[src/rtl/ctrl_sequencer.sv]
// ctrl_sequencer
// Multi-cycle control unit for the hamming_parity core. It fetches 9-bit
// instructions from a synchronous-read instruction memory and decodes the
// 4-bit opcode. It drives the ALU opcode/argument, gates register-file
// writeback, resolves BNZ and HALT, and offers a start/done handshake.
//
// Ports:
//   clk         single clock, rising edge
//   rst_n       synchronous active-low reset
//   start       launch program at pc 0 (honoured only in IDLE or HALT)
//   busy        registered, high in FETCH/DECODE/EXEC
//   done        registered, high while in HALT
//   imem_addr   instruction address (always equals pc)
//   imem_rdata  instruction data, valid the cycle after the address
//   alu_op      opcode to ALU; PASS outside EXEC
//   alu_arg     5-bit argument to datapath; 0 outside EXEC
//   alu_zero    ALU result == 0, used only in EXEC of BNZ
//   rf_we       register-file write enable (single EXEC cycle)
//   illegal     sticky flag, set by a reserved opcode, cleared on launch
//   instr_cnt   saturating count of retired instructions since launch
module ctrl_sequencer #(
    parameter int PC_W    = 8,
    parameter int INSTR_W = 9,
    parameter int CNT_W   = 16
) (
    input  logic               clk,
    input  logic               rst_n,
    input  logic               start,
    output logic               busy,
    output logic               done,
    output logic [PC_W-1:0]    imem_addr,
    input  logic [INSTR_W-1:0] imem_rdata,
    output logic [3:0]         alu_op,
    output logic [4:0]         alu_arg,
    input  logic               alu_zero,
    output logic               rf_we,
    output logic               illegal,
    output logic [CNT_W-1:0]   instr_cnt
);

    localparam logic [3:0] OP_PASS = 4'b1000;
    localparam logic [3:0] OP_BNZ  = 4'b1001;
    localparam logic [3:0] OP_HALT = 4'b1111;

    typedef enum logic [2:0] {
        ST_IDLE   = 3'd0,
        ST_FETCH  = 3'd1,
        ST_DECODE = 3'd2,
        ST_EXEC   = 3'd3,
        ST_HALT   = 3'd4
    } state_t;

    state_t             state_reg, state_next;
    logic [PC_W-1:0]    pc_reg, pc_next;
    logic [INSTR_W-1:0] ir_reg, ir_next;
    logic               illegal_reg, illegal_next;
    logic [CNT_W-1:0]   cnt_reg, cnt_next;
    logic               busy_reg, busy_next;
    logic               done_reg, done_next;

    logic [3:0]         ir_op;
    logic [4:0]         ir_arg;
    logic               start_ok;
    logic               op_reserved;
    logic [PC_W-1:0]    branch_off;

    assign ir_op       = ir_reg[INSTR_W-1 -: 4];
    assign ir_arg      = ir_reg[4:0];
    assign start_ok    = start && ((state_reg == ST_IDLE) || (state_reg == ST_HALT));
    // 1010..1110 are reserved; 1111 is HALT.
    assign op_reserved = (ir_op >= 4'b1010) && (ir_op != OP_HALT);
    // Sign-extend the 5-bit branch offset to pc width; addition wraps mod 2^PC_W.
    assign branch_off  = {{(PC_W-5){ir_arg[4]}}, ir_arg};

    // ---------------- state register ----------------
    always_ff @(posedge clk) begin
        if (!rst_n) begin
            state_reg   <= ST_IDLE;
            pc_reg      <= '0;
            ir_reg      <= '0;
            illegal_reg <= 1'b0;
            cnt_reg     <= '0;
            busy_reg    <= 1'b0;
            done_reg    <= 1'b0;
        end else begin
            state_reg   <= state_next;
            pc_reg      <= pc_next;
            ir_reg      <= ir_next;
            illegal_reg <= illegal_next;
            cnt_reg     <= cnt_next;
            busy_reg    <= busy_next;
            done_reg    <= done_next;
        end
    end

    // ---------------- next-state logic ----------------
    always_comb begin
        state_next   = state_reg;
        pc_next      = pc_reg;
        ir_next      = ir_reg;
        illegal_next = illegal_reg;
        cnt_next     = cnt_reg;

        case (state_reg)
            ST_IDLE:   if (start) state_next = ST_FETCH;
            ST_FETCH:  state_next = ST_DECODE;
            ST_DECODE: begin
                state_next = ST_EXEC;
                ir_next    = imem_rdata;
            end
            ST_EXEC: begin
                state_next = (ir_op == OP_HALT) ? ST_HALT : ST_FETCH;
                // HALT retires too, so the counter advances for every EXEC.
                if (cnt_reg != {CNT_W{1'b1}}) cnt_next = cnt_reg + CNT_W'(1);
                if (op_reserved) illegal_next = 1'b1;
                if (ir_op == OP_HALT) begin
                    pc_next = pc_reg;
                end else if ((ir_op == OP_BNZ) && !alu_zero) begin
                    pc_next = pc_reg + branch_off;
                end else begin
                    pc_next = pc_reg + PC_W'(1);
                end
            end
            ST_HALT:   if (start) state_next = ST_FETCH;
            default:   state_next = ST_IDLE;
        endcase

        // Launch resets the program context; only reachable from IDLE/HALT.
        if (start_ok) begin
            pc_next      = '0;
            illegal_next = 1'b0;
            cnt_next     = '0;
        end

        busy_next = (state_next == ST_FETCH) || (state_next == ST_DECODE) ||
                    (state_next == ST_EXEC);
        done_next = (state_next == ST_HALT);
    end

    // ---------------- output decode ----------------
    always_comb begin
        alu_op  = OP_PASS;
        alu_arg = 5'd0;
        rf_we   = 1'b0;
        if (state_reg == ST_EXEC) begin
            alu_arg = ir_arg;
            if (!ir_op[3]) begin
                alu_op = ir_op;
                // Reset in an EXEC cycle must suppress the in-flight write.
                rf_we  = rst_n;
            end
        end
    end

    assign imem_addr = pc_reg;
    assign busy      = busy_reg;
    assign done      = done_reg;
    assign illegal   = illegal_reg;
    assign instr_cnt = cnt_reg;

endmodule

[config.mk]
export PLATFORM = ihp-sg13g2
export DESIGN_NAME = ctrl_sequencer
export DESIGN_NICKNAME = d
export VERILOG_FILES = /design/src/rtl/ctrl_sequencer.sv
export SDC_FILE = /design/constraint.sdc
export NUM_CORES = 1
export LEC_CHECK = 0
export ABC_AREA = 1
export BUFFER_PORTS_ARGS = -buffer_cell sg13g2_buf_2
export CORE_UTILIZATION = 55
export CTS_CLUSTER_SIZE = 4
export DETAILED_ROUTE_END_ITERATION = 8
export GPL_ROUTABILITY_DRIVEN = 0
export PLACE_DENSITY_LB_ADDON = 0.1
export SLEW_MARGIN = 25
export SYNTH_ARGS = -nofsm -noshare
export SYNTH_HDL_FRONTEND = slang
export SYNTH_SLANG_ARGS = --single-unit
[constraint.sdc]
create_clock -name clk -period 2 [get_ports clk]
set_input_delay 0.4 -clock clk [delete_from_list [all_inputs] [get_ports clk]]
set_output_delay 0.4 -clock clk [all_outputs]
set_load 0.02 [all_outputs]
Yosys cells after proc, flatten, opt, wreduce, memory -nomap -nowiden
Index checks and enable logic that the tools add are counted.
- add/sub/neg operators: 3
- magnitude comparators: 1
- bitwise logic cells: 2
- reduce and logical (&&, ||, !) cells: 13
- mux-type cells: 9
- eq/ne operators: 12
- operator list (cell ; count):
    $add 16x1->16 const B ; 1
    $ne 16x16->1 const B ; 1
    $eq 3x2->1 const B ; 4
    $pmux 3 s4 ; 1
    $add 8x1->8 const B ; 1
    $add 8x8->8 ; 1
    $eq 4x4->1 const B ; 2
    $mux 4 ; 2
    $mux 8 ; 1
    $eq 3x1->1 const B ; 2
    $eq 3x3->1 const B ; 2
    $mux 3 ; 2
    $reduce_and 2->1 ; 3
    $mux 5 ; 1
    $ge 4x4->1 const B ; 1
    $ne 4x4->1 const B ; 1
    $reduce_or 2->1 ; 2
    $logic_and 1x1->1 ; 3
    $logic_not 3->1 ; 1
    $logic_or 1x1->1 ; 3
    $mux 1 ; 2
    $not 1->1 ; 2
    $logic_not 1->1 ; 1
- word-level logic and storage cells: 47
- output and inout port bits: 37
- input port bits: 13
- flip-flop bits (word level): 39

Logic depth before layout (Yosys ltp)
Gate-level depths: netlist of the first run.
- depth after elaboration: 6
- mapped depth: 19
- gate-level depth less buffers: 19

Least setup slack after synthesis of the first run
No wires, ideal clock.
- path type: register to register
- start point: register cnt_reg[0], in the netlist instr_cnt[0]
- end point: register cnt_reg[8], in the netlist instr_cnt[8]
- path buffers: 1
- library setup time: 0.118 ns
- required time: 1.882 ns
- slack: 0.275 ns
- clock period less this slack: 1.725 ns
- arrival time: 1.607 ns
- stages on the path, launching flop included: 19
- path through: dfrbpq_1 -> nand3_1 -> nor2_2 -> nand2_2 -> nor2_2 -> nand2_2 -> nor2b_2 -> nand2_2 -> nor2b_2 -> nand2_2 -> nor2b_2 -> nand2_2 -> nor2b_2 -> nand2_2 -> nand2_2 -> nand2_2 -> buf_8 -> a21oi_1 -> nor2_1
- word-level cells in the longest chain between the ends: 2
- elaborated cells on any way between the ends: 3
- those cells by class: add/sub: 1; eq/ne: 1; reduce/logical: 1
- RTL lines (element ; line ; text):
    from (decl) ; 57 ; logic [CNT_W-1:0] cnt_reg, cnt_next;
    from (signal assigned) ; 90 ; cnt_reg <= cnt_next;
    branches (longest 2 deep; another with $add 16x1->16) ; n/a ;
Several ways; the timed one is not identified.
A chain may end at the register's enable or synchronous reset.

Worst setup path in the final report of the first run
- start point: register cnt_reg[1], in the netlist instr_cnt[1]
- end point: register cnt_reg[2], in the netlist instr_cnt[2]
The elaborated chain is that of the path after synthesis.

==> results.json, run 1 <==
{
  "track_usage": 0.06442,
  "min_delay_worst_endpoint": "illegal$_SDFFE_PP0P_",
  "yosys.area.top_type": "dfrbpq_1",
  "core_um2": 6516,
  "power.density_nw_per_um2": 330.1,
  "worst_slew_pin_slew_ps": 382.7,
  "synth-seq-area-share": 0.4935,
  "grt_pass1_vias": 1782,
  "start_util": 0.5789,
  "drive_gt1_frac": 0.2269,
  "vias": 1762,
  "largest_reg_flops": 16,
  "io_buffers": 49,
  "criticalPathCategory": "reg2reg",
  "max_clock_freq_mhz": 538.7,
  "relSlewSlack": 0.8474,
  "reg2reg_slack_ps": 140,
  "syn_inst": 253,
  "clk_latency_ps": 220,
  "n_antenna_cell": 0,
  "hpwl_um": 4987,
  "avgSynthCellArea_um2": 14.91,
  "drcViolationCount": 0,
  "synth.ff_latch_count": 38,
  "placementRows": 21,
  "vdd_drop_max_uv": 2580,
  "clock-root-buffer": "buf_4",
  "cts_buffers": 9,
  "cp-end-kind": "flop",
  "required_ps": 2090,
  "grt_overflow": 0,
  "r2r-end": "instr_cnt[2]$_SDFFE_PP0P_",
  "yosys-top-cells-area": "dfrbpq_1 49%, a21oi_1 9.1%, nand2_1 8.3%",
  "path_clk_slew_ps": 40,
  "period_share": 0.9281,
  "hold_buffers": 0,
  "drv_cap": 0,
  "grt_pass1_wl_um": 9864,
  "drt-pass1-iter-count": 4,
  "nFillCells": 312,
  "die_w_um": 117.8,
  "drtIter0Drc": 101,
  "ios": 50,
  "syn_to_final_growth_pct": 23.91,
  "synth_area_um2": 3772,
  "die_y_um": 117.8,
  "wl_um": 6147,
  "hold_path_class": "reg2reg",
  "viasPerCell": 4.936,
  "clock-sinks": 38,
  "clockBufferDepth": 2,
  "fin_worst_skew_ps": 4.357,
  "finalPower_mw": 1.543,
  "report.final.slew_viol_count": 0,
  "r2r_start": "instr_cnt[1]$_SDFFE_PP0P_",
  "synth_top_area_frac": 0.4935,
  "setup_viol": 0,
  "die-area_um2": 13880,
  "htreeDepth": 3,
  "critPathMaxFanout": 8,
  "leakage_nw": 136.0,
  "grt_max_degree": 9,
  "antenna_found_initial": 0,
  "postRouteAntennaNets": 0,
  "wl_per_cell_um": 17.22,
  "ys_types": 23,
  "reg2reg_depth": 19,
  "holdPathStages": 2,
  "final_util": 0.7173,
  "setup_tns_ps": 0,
  "drv_fanout": 0,
  "period_minus_slack_ps": 1856,
  "hold_violations": 0,
  "cts_tree": "done",
  "synth_warnings": 1,
  "hold_slack_ps": 309.0,
  "num_tap_cells": 0,
  "status": "finished clean",
  "hold_start": "illegal$_SDFFE_PP0P_",
  "worst_setup_path_start_kind": "flop",
  "final_nets": 370,
  "crit_arrival_ps": 1940
}
[power by group]
group	internal [mW]	switching [mW]
combinational	0.0433	0.0844
clock	0.168	0.162
sequential	1.07	0.0129
[per-stage QoR]
| stage | setup slack (ps) | std cells | area [µm²] |
|---|---|---|---|
| after floorplan | 275.1 | 290 | 4041 |
| after global placement | 197.0 | 342 | 4491 |
| after detailed placement | 46.02 | 342 | 4491 |
| after CTS | 31.40 | 353 | 4632 |
| after global routing | -18.99 | 357 | 4674 |
| final | 143.7 | 357 | 4674 |
[synthesized netlist by cell type (all sizes together)]
cell    number
a21oi       38
and3         1
buf          7
dfrbpq      38
inv         26
nand2       51
nand2b       3
nand3        9
nand3b       3
nor2        24
nor2b       10
nor3         4
o21ai       20
tiehi        1
xnor2       11
xor2         7
[final cells by class]
cell class / count / area, µm² / share of cell area
Inverter: 26 / 147.0 / 0.03144
Multi-Input combinational cell: 181 / 1689 / 0.3614
Clock inverter: 2 / 10.89 / 0.002329
Clock buffer: 9 / 130.6 / 0.02795
Timing Repair Buffer: 63 / 555.2 / 0.1188
Sequential cell: 38 / 1865 / 0.3991
Tie cell: 38 / 275.8 / 0.05901
[cell usage in the layout, fill, tap and decap left out]
| cell | netlist | layout |
|---|---|---|
| buf_2 | 0 | 50 |
| nand2_1 | 43 | 43 |
| a21oi_1 | 38 | 38 |
| tiehi | 1 | 38 |
| dfrbpq_1 | 38 | 36 |
| inv_1 | 25 | 27 |
| nor2_1 | 21 | 21 |
| o21ai_1 | 20 | 20 |
| buf_1 | 6 | 12 |
| xnor2_1 | 11 | 11 |
| buf_4 | 0 | 10 |
| nand3_1 | 9 | 9 |
| nand2_2 | 8 | 8 |
| xor2_1 | 7 | 7 |
| nor2b_1 | 5 | 5 |
| nor2b_2 | 5 | 5 |
| nor3_1 | 3 | 3 |
| nand3b_1 | 3 | 3 |
| nor2_2 | 3 | 3 |
| nand2b_1 | 2 | 2 |
| dfrbpq_2 | 0 | 2 |
| and3_1 | 1 | 1 |
| inv_4 | 1 | 1 |
| nand2b_2 | 1 | 1 |
| nor3_2 | 1 | 1 |
[how the worst max path moves through the flow]
stage | start | to | slack, ps | cells after the start
6_report | instr_cnt[1]$_SDFFE_PP0P_ | instr_cnt[2]$_SDFFE_PP0P_ | 140 | 19
5_1_grt | instr_cnt[0]$_SDFFE_PP0P_ | instr_cnt[1]$_SDFFE_PP0P_ | -20 | 19
4_1_cts | instr_cnt[0]$_SDFFE_PP0P_ | instr_cnt[2]$_SDFFE_PP0P_ | 30 | 19
3_5_place_dp | instr_cnt[0]$_SDFFE_PP0P_ | instr_cnt[2]$_SDFFE_PP0P_ | 50 | 19
3_3_place_gp | instr_cnt[0]$_SDFFE_PP0P_ | instr_cnt[1]$_SDFFE_PP0P_ | 200 | 19
2_1_floorplan | instr_cnt[0]$_SDFFE_PP0P_ | instr_cnt[8]$_SDFFE_PP0P_ | 280 | 18
[layer usage]
layer   GRT usage  vias to the layer above  wire, µm
Metal5          0                        -         0
Metal4          0                        0        49
Metal3     0.1031                       14      2829
Metal2     0.1619                      734      3267
Metal1          -                     1014         -
[repair_timing]
item / CTS / global route
resized for setup: 0 / 5
setup endpoints to repair: 0 / 13
setup buffers: 0 / 4
[kinds of logic after synthesis]
logic type             synth area share
AO/OA/AOI/OAI                    0.1395
other                          0.001924
buffers and inverters           0.05676
XOR/XNOR                        0.06926
AND/OR/NAND/NOR                  0.2391
flip-flops                       0.4935
[worst max-delay path, cell delays in order (launching register included)]
cell      delay, ps
dfrbpq_1        210
nand3_1         130
nor2_2          120
nand2_2          80
nor2_2           90
nand2_2          70
nor2b_2          70
nand2_2          80
nor2b_2          80
nand2_2          70
nor2b_2          80
nand2_2          70
nor2b_2          80
nand2_2          60
nand2_2          40
nand2_2          90
buf_4           120
nand2b_2         40
nand2_1          60
a21oi_1          90
(Power assumes the default switching activity.)
==> run 2, diff against run 1 <==
SETUP_SLACK_MARGIN = 0.2   (was unset)
clock period = 1.9 ns   (was 2 ns; I/O delays follow)
==> run 2 against run 1 <==
  * Sequential power grew 5%
  * Clock skew up 3.0 ps
  * Worst setup slack lost 140 ps
  * Final cell count increased by 22%
  * First-iteration DRC count increased by 100%
  * Flip-flop and latch count did not move
  * Utilization grew 11 points
  * Register-to-register slack got worse by 140 ps
  * Die area stayed put
  * Hold slack better by 4.6 ps
  * Combinational power up 26%
  * Maximum frequency is 2.0% lower
  * Largest power group unchanged
  * Highest routed layer unchanged
==> results.json, run 2 (same netlist as run 1, synthesis figures left out) <==
{
  "fin_worst_skew_ps": 7.362,
  "criticalPathCategory": "reg2reg",
  "period_minus_slack_ps": 1895,
  "crit_chain": "nand3_1 -> nor2_2 -> nand2_2 -> nor2_2 -> nand2_2 -> nor2b_2 -> buf_1 -> buf_1 -> buf_1 -> buf_1 -> buf_1 -> buf_1 -> buf_1 -> buf_1 -> buf_1 -> buf_1 -> buf_1 -> buf_1 -> buf_1 -> a21oi_2 -> nor2_2",
  "rsz0062_at_grt": "yes",
  "leakage_nw": 107.0,
  "multi_input_area_um2": 1758,
  "finalNonFillerCells": 436,
  "seqCellArea_um2": 1867,
  "drtIter0Drc": 203,
  "dp_cells": 344,
  "final_nets": 444,
  "wl_um": 9133,
  "cts_tree": "done",
  "track_usage": 0.07770,
  "mostFrequentLayoutCell": "buf_1",
  "die_w_um": 117.8,
  "grt_max_degree": 9,
  "path_clk_slew_ps": 50,
  "drt-pass1-iter-count": 4,
  "drive_gt1_frac": 0.2408,
  "core_um2": 6516,
  "vdd_drop_max_uv": 4099,
  "placementRows": 21,
  "nFillCells": 252,
  "layout_common_cells": "84 x buf_1, 55 x buf_2, 38 x tiehi",
  "cp-end-kind": "flop",
  "period_share": 0.9972,
  "fin_ws_ps": 5.228,
  "clock-sinks": 38,
  "hpwl_um": 5306,
  "pre_cts_ws_ps": 46.34,
  "die-area_um2": 13880,
  "relSlewSlack": 0.9039,
  "hold_buffers": 0,
  "wl_metal4_um": 622,
  "status": "finished clean",
  "viasPerCell": 5.188,
  "htreeDepth": 3,
  "slowest_delay_ps": 190,
  "drv_cap": 0,
  "ios": 50,
  "antenna_found_initial": 0,
  "die_y_um": 117.8,
  "drcViolationCount": 0,
  "clockBufferDepth": 2,
  "setup_viol": 0,
  "largest_reg_flops": 16,
  "clock-root-buffer": "buf_4",
  "grt_pass1_wl_um": 12010,
  "hold_violations": 0,
  "worst-path-buf-inv": 13,
  "num_tap_cells": 0,
  "wl_per_cell_um": 20.95,
  "drv_fanout": 0,
  "report.final.slew_viol_count": 0,
  "hold_path_class": "reg2reg",
  "critical_path.top_delay_family": "buffers and inverters",
  "setup_tns_ps": 0,
  "wl_metal2_um": 4970,
  "metal3_length_um": 3540,
  "power.density_nw_per_um2": 319.7,
  "vias": 2262,
  "required_ps": 2010,
  "worst_setup_path_start_kind": "flop",
  "grt_overflow": 0,
  "crit_path_frequent_cell": "buf_1",
  "cpMaxStageDelayCell": "dfrbpq_2",
  "critPathMaxFanout": 2,
  "start_util": 0.5789,
  "worst_slew_pin_slew_ps": 240.9,
  "io_buffers": 49,
  "syn_to_final_growth_pct": 42.09,
  "top_layer_used": "Metal4",
  "postRouteAntennaNets": 0,
  "grt_pass1_vias": 2037,
  "n_antenna_cell": 0,
  "crit_arrival_ps": 2000,
  "cts_buffers": 9,
  "max_clock_freq_mhz": 527.8,
  "clk_latency_ps": 230
}
-- run 2: cell types whose count changed in the layout (fill, tap and decap cells not counted), moves of 2 or more --
cell     change
nand2_2      +8
buf_1       +72
buf_8        +2
a21oi_1      -4
nor2_2       +3
nand2_1      -8
buf_2        +5
a21oi_2      +4
nor2_1       -3
-- run 2: cell type report --
cell class              instances  share of cell area
clock buffers                  14             0.03114
clock inverters                 2            0.002031
inverters                      26             0.02742
multi-input cells             181              0.3280
flip-flops and latches         38              0.3483
tie cells                      38             0.05146
repair buffers                137              0.2116
-- run 2: worst paths after layout --
| check | from | to | slack, ps | depth (start not counted) |
|---|---|---|---|---|
| hold reg to reg | ir_reg[4]$_SDFFE_PN0P_ | ir_reg[4]$_SDFFE_PN0P_ | 310 | 2 |
| setup / recovery | instr_cnt[0]$_SDFFE_PP0P_ | instr_cnt[8]$_SDFFE_PP0P_ | 5 | 21 |
| setup reg to reg | instr_cnt[0]$_SDFFE_PP0P_ | instr_cnt[8]$_SDFFE_PP0P_ | 5 | 21 |
| hold / removal | ir_reg[4]$_SDFFE_PN0P_ | ir_reg[4]$_SDFFE_PN0P_ | 310 | 2 |
-- run 2: power by group --
group / internal (mW) / total, mW / switching [mW]
Sequential: 1.13 / 1.14 / 0.0141
Combinational: 0.0570 / 0.161 / 0.104
Clock: 0.207 / 0.411 / 0.204
Total: 1.39 / 1.71 / 0.323
-- run 2: metal layers --
| metal | vias up | global-route usage |
|---|---|---|
| Metal5 | - | 0 |
| Metal4 | 0 | 0 |
| Metal3 | 82 | 0.1144 |
| Metal2 | 1015 | 0.2086 |
| Metal1 | 1165 | - |
-- run 2: tightest hold or removal path, cell delays in order, from the launching register on --
cell      delay [ps]
dfrbpq_1         180
inv_1             50
a21oi_1           60
-- run 2: through the flow --
step	power (mW)	hold slack, ps	instance area [µm²]	utilization
6_report	1.714	313.6	5360	0.8226
3_5_place_dp	1.290	297.5	4509	0.6920
5_1_grt	1.779	316.2	5360	0.8226
2_1_floorplan	1.247	279.5	4044	-
3_3_place_gp	1.285	290.3	4509	0.6920
4_1_cts	1.690	312.0	4893	0.7510
-- run 2: repair_timing --
item                       in CTS  in global routing
setup buffers                  26                 50
pin swaps                       4                 16
setup endpoints to repair      14                 17
resized for setup               6                 23
==> run 3, diff against run 2 <==
BUFFER_PORTS_ARGS = unset   (was -buffer_cell sg13g2_buf_2)
CORE_UTILIZATION = 60   (was 55)
DONT_BUFFER_PORTS = 1   (was unset)
==> run 3 against run 2 <==
  * Worst setup slack better by 130 ps
  * Register-to-register slack better by 130 ps
  * Flip-flop and latch count unchanged
  * Wire length down 26%
  * Power down 2.2%
  * Hold slack worse by 73 ps
  * Largest power group unchanged
  * Clock power down 3%
  * First-iteration DRC count down 46%
  * Non-clock buffer count down 101
  * Count of clock-buffer cells in the layout unchanged
  * Clock skew down 0.99 ps
  * Critical endpoint is now instr_cnt[6]$_SDFFE_PP0P_
==> results.json, run 3 (same netlist as run 1, synthesis figures left out) <==
{
  "worst_setup_path_start_kind": "flop",
  "die_y_um": 114.3,
  "critPathMaxFanout": 3,
  "antenna_found_initial": 0,
  "placementRows": 20,
  "viasPerCell": 5.221,
  "clock-sinks": 38,
  "hpwl_um": 4783,
  "io_buffers": 0,
  "die_w_um": 114.3,
  "report.final.slew_viol_count": 0,
  "final_util": 0.7659,
  "relSlewSlack": 0.8969,
  "status": "finished clean",
  "finalPower_mw": 1.675,
  "num_tap_cells": 0,
  "clk_latency_ps": 220,
  "required_ps": 1990,
  "largest_reg_flops": 16,
  "worst-path-buf-inv": 2,
  "crit_arrival_ps": 1860,
  "drv_fanout": 0,
  "setup_viol": 0,
  "slowest_delay_ps": 190,
  "postRouteAntennaNets": 0,
  "drv_cap": 0,
  "core_um2": 5951,
  "hold_path_class": "in2reg",
  "path_clk_slew_ps": 40,
  "cts_tree": "done",
  "crit_path_frequent_cell": "nand2_2",
  "period_share": 0.9301,
  "layout_common_cells": "38 x tiehi, 36 x nand2_1, 36 x dfrbpq_1, 36 x buf_1, 32 x a21oi_1",
  "reg2reg_slack_ps": 130,
  "drcViolationCount": 0,
  "fin_worst_skew_ps": 6.375,
  "rsz0062_at_grt": "yes",
  "holdPathStages": 2,
  "worst_slew_pin_slew_ps": 258.6,
  "max_clock_freq_mhz": 565.9,
  "crit_chain": "nand3_1 -> nor2_2 -> nand2_2 -> nor2_2 -> nand2_2 -> nor2b_2 -> nand2_2 -> nor2b_2 -> nand2_2 -> nor2b_2 -> nand2_2 -> nor2b_2 -> nand2_2 -> nand2_2 -> nand2_2 -> inv_4 -> buf_8 -> nand2_1 -> a21oi_1",
  "grt_overflow": 0,
  "n_antenna_cell": 0,
  "start_util": 0.6338,
  "grt_pass1_wl_um": 9792,
  "die-area_um2": 13060,
  "vias": 1749,
  "wl_um": 6793,
  "syn_to_final_growth_pct": 20.83,
  "nFillCells": 260,
  "ios": 50,
  "drtIter0Drc": 109,
  "wl_per_cell_um": 20.28,
  "cp-end-kind": "flop",
  "criticalPathCategory": "reg2reg",
  "clock-root-buffer": "buf_4",
  "reg2reg_depth": 19,
  "drt-pass1-iter-count": 4,
  "r2r_start": "instr_cnt[2]$_SDFFE_PP0P_",
  "r2r-end": "instr_cnt[6]$_SDFFE_PP0P_",
  "htreeDepth": 3,
  "drive_gt1_frac": 0.1522,
  "clockBufferDepth": 2,
  "hold_start": "rst_n",
  "final_nets": 343,
  "vdd_drop_max_uv": 5300,
  "cts_buffers": 9,
  "cpMaxStageDelayCell": "dfrbpq_1",
  "leakage_nw": 109.6,
  "track_usage": 0.07016,
  "power.density_nw_per_um2": 367.6,
  "grt_pass1_vias": 1659,
  "hold_violations": 0,
  "critical_path.top_delay_family": "simple AND/OR/NAND/NOR gates",
  "min_delay_worst_endpoint": "ir_reg[2]$_SDFFE_PN0P_",
  "mostFrequentLayoutCell": "tiehi",
  "period_minus_slack_ps": 1767,
  "grt_max_degree": 11
}
-- run 3: cell count changes in the layout (fill, tap and decap cells not counted), sizes merged --
cell | previous run | this run
buf | 151 | 50
-- run 3: how the worst max path moves through the flow --
stage                                         start                    endpoint  slack (ps)  depth (start not counted)
after floorplan           instr_cnt[2]$_SDFFE_PP0P_   instr_cnt[8]$_SDFFE_PP0P_         200                         18
after global placement    instr_cnt[2]$_SDFFE_PP0P_   instr_cnt[8]$_SDFFE_PP0P_         160                         19
after detailed placement  instr_cnt[2]$_SDFFE_PP0P_   instr_cnt[1]$_SDFFE_PP0P_          40                         19
after CTS                 instr_cnt[1]$_SDFFE_PP0P_  instr_cnt[12]$_SDFFE_PP0P_         200                         19
after global routing      instr_cnt[2]$_SDFFE_PP0P_   instr_cnt[8]$_SDFFE_PP0P_         -20                         19
final                     instr_cnt[2]$_SDFFE_PP0P_   instr_cnt[6]$_SDFFE_PP0P_         130                         19
-- run 3: what timing repair did --
item,4_1_cts,5_1_grt
resized for setup,9,17
setup buffers,8,13
pin swaps,3,12
endpoints found under the setup margin,15,24
hold buffers,0,0
-- run 3: area by class of cell --
class,count,area (µm²),area share
sequential,38,1865,0.4092
multi-input combinational,181,1758,0.3857
clock buffer,14,166.9,0.03662
tie,38,275.8,0.06051
timing repair buffer,36,333.9,0.07325
inverter,26,147.0,0.03225
clock inverter,2,10.89,0.002389
-- run 3: stage by stage --
step / setup TNS (ps) / area, µm² / setup WS (ps) / hold WS [ps] / cells
3_5_place_dp: 0 / 4086 / 37.14 / 296.9 / 298
2_1_floorplan: 0 / 4044 / 201.4 / 279.5 / 290
3_3_place_gp: 0 / 4086 / 158.2 / 293.1 / 298
6_report: 0 / 4558 / 132.8 / 240.3 / 335
5_1_grt: -20.87 / 4558 / -20.87 / 212.9 / 335
4_1_cts: 0 / 4371 / 202.2 / 229.3 / 322
-- run 3: power by group --
part           switching, mW  internal (mW)  total [mW]
combinational         0.0845         0.0471       0.132
clock                  0.191          0.206       0.397
sequential            0.0186           1.13        1.15
-- run 3: layer usage --
layer	vias to the layer above	routed length [µm]	global-route usage
Metal1	965	-	-
Metal2	741	3710	0.1847
Metal3	43	2801	0.1054
Metal4	0	281	0
Metal5	-	0	0
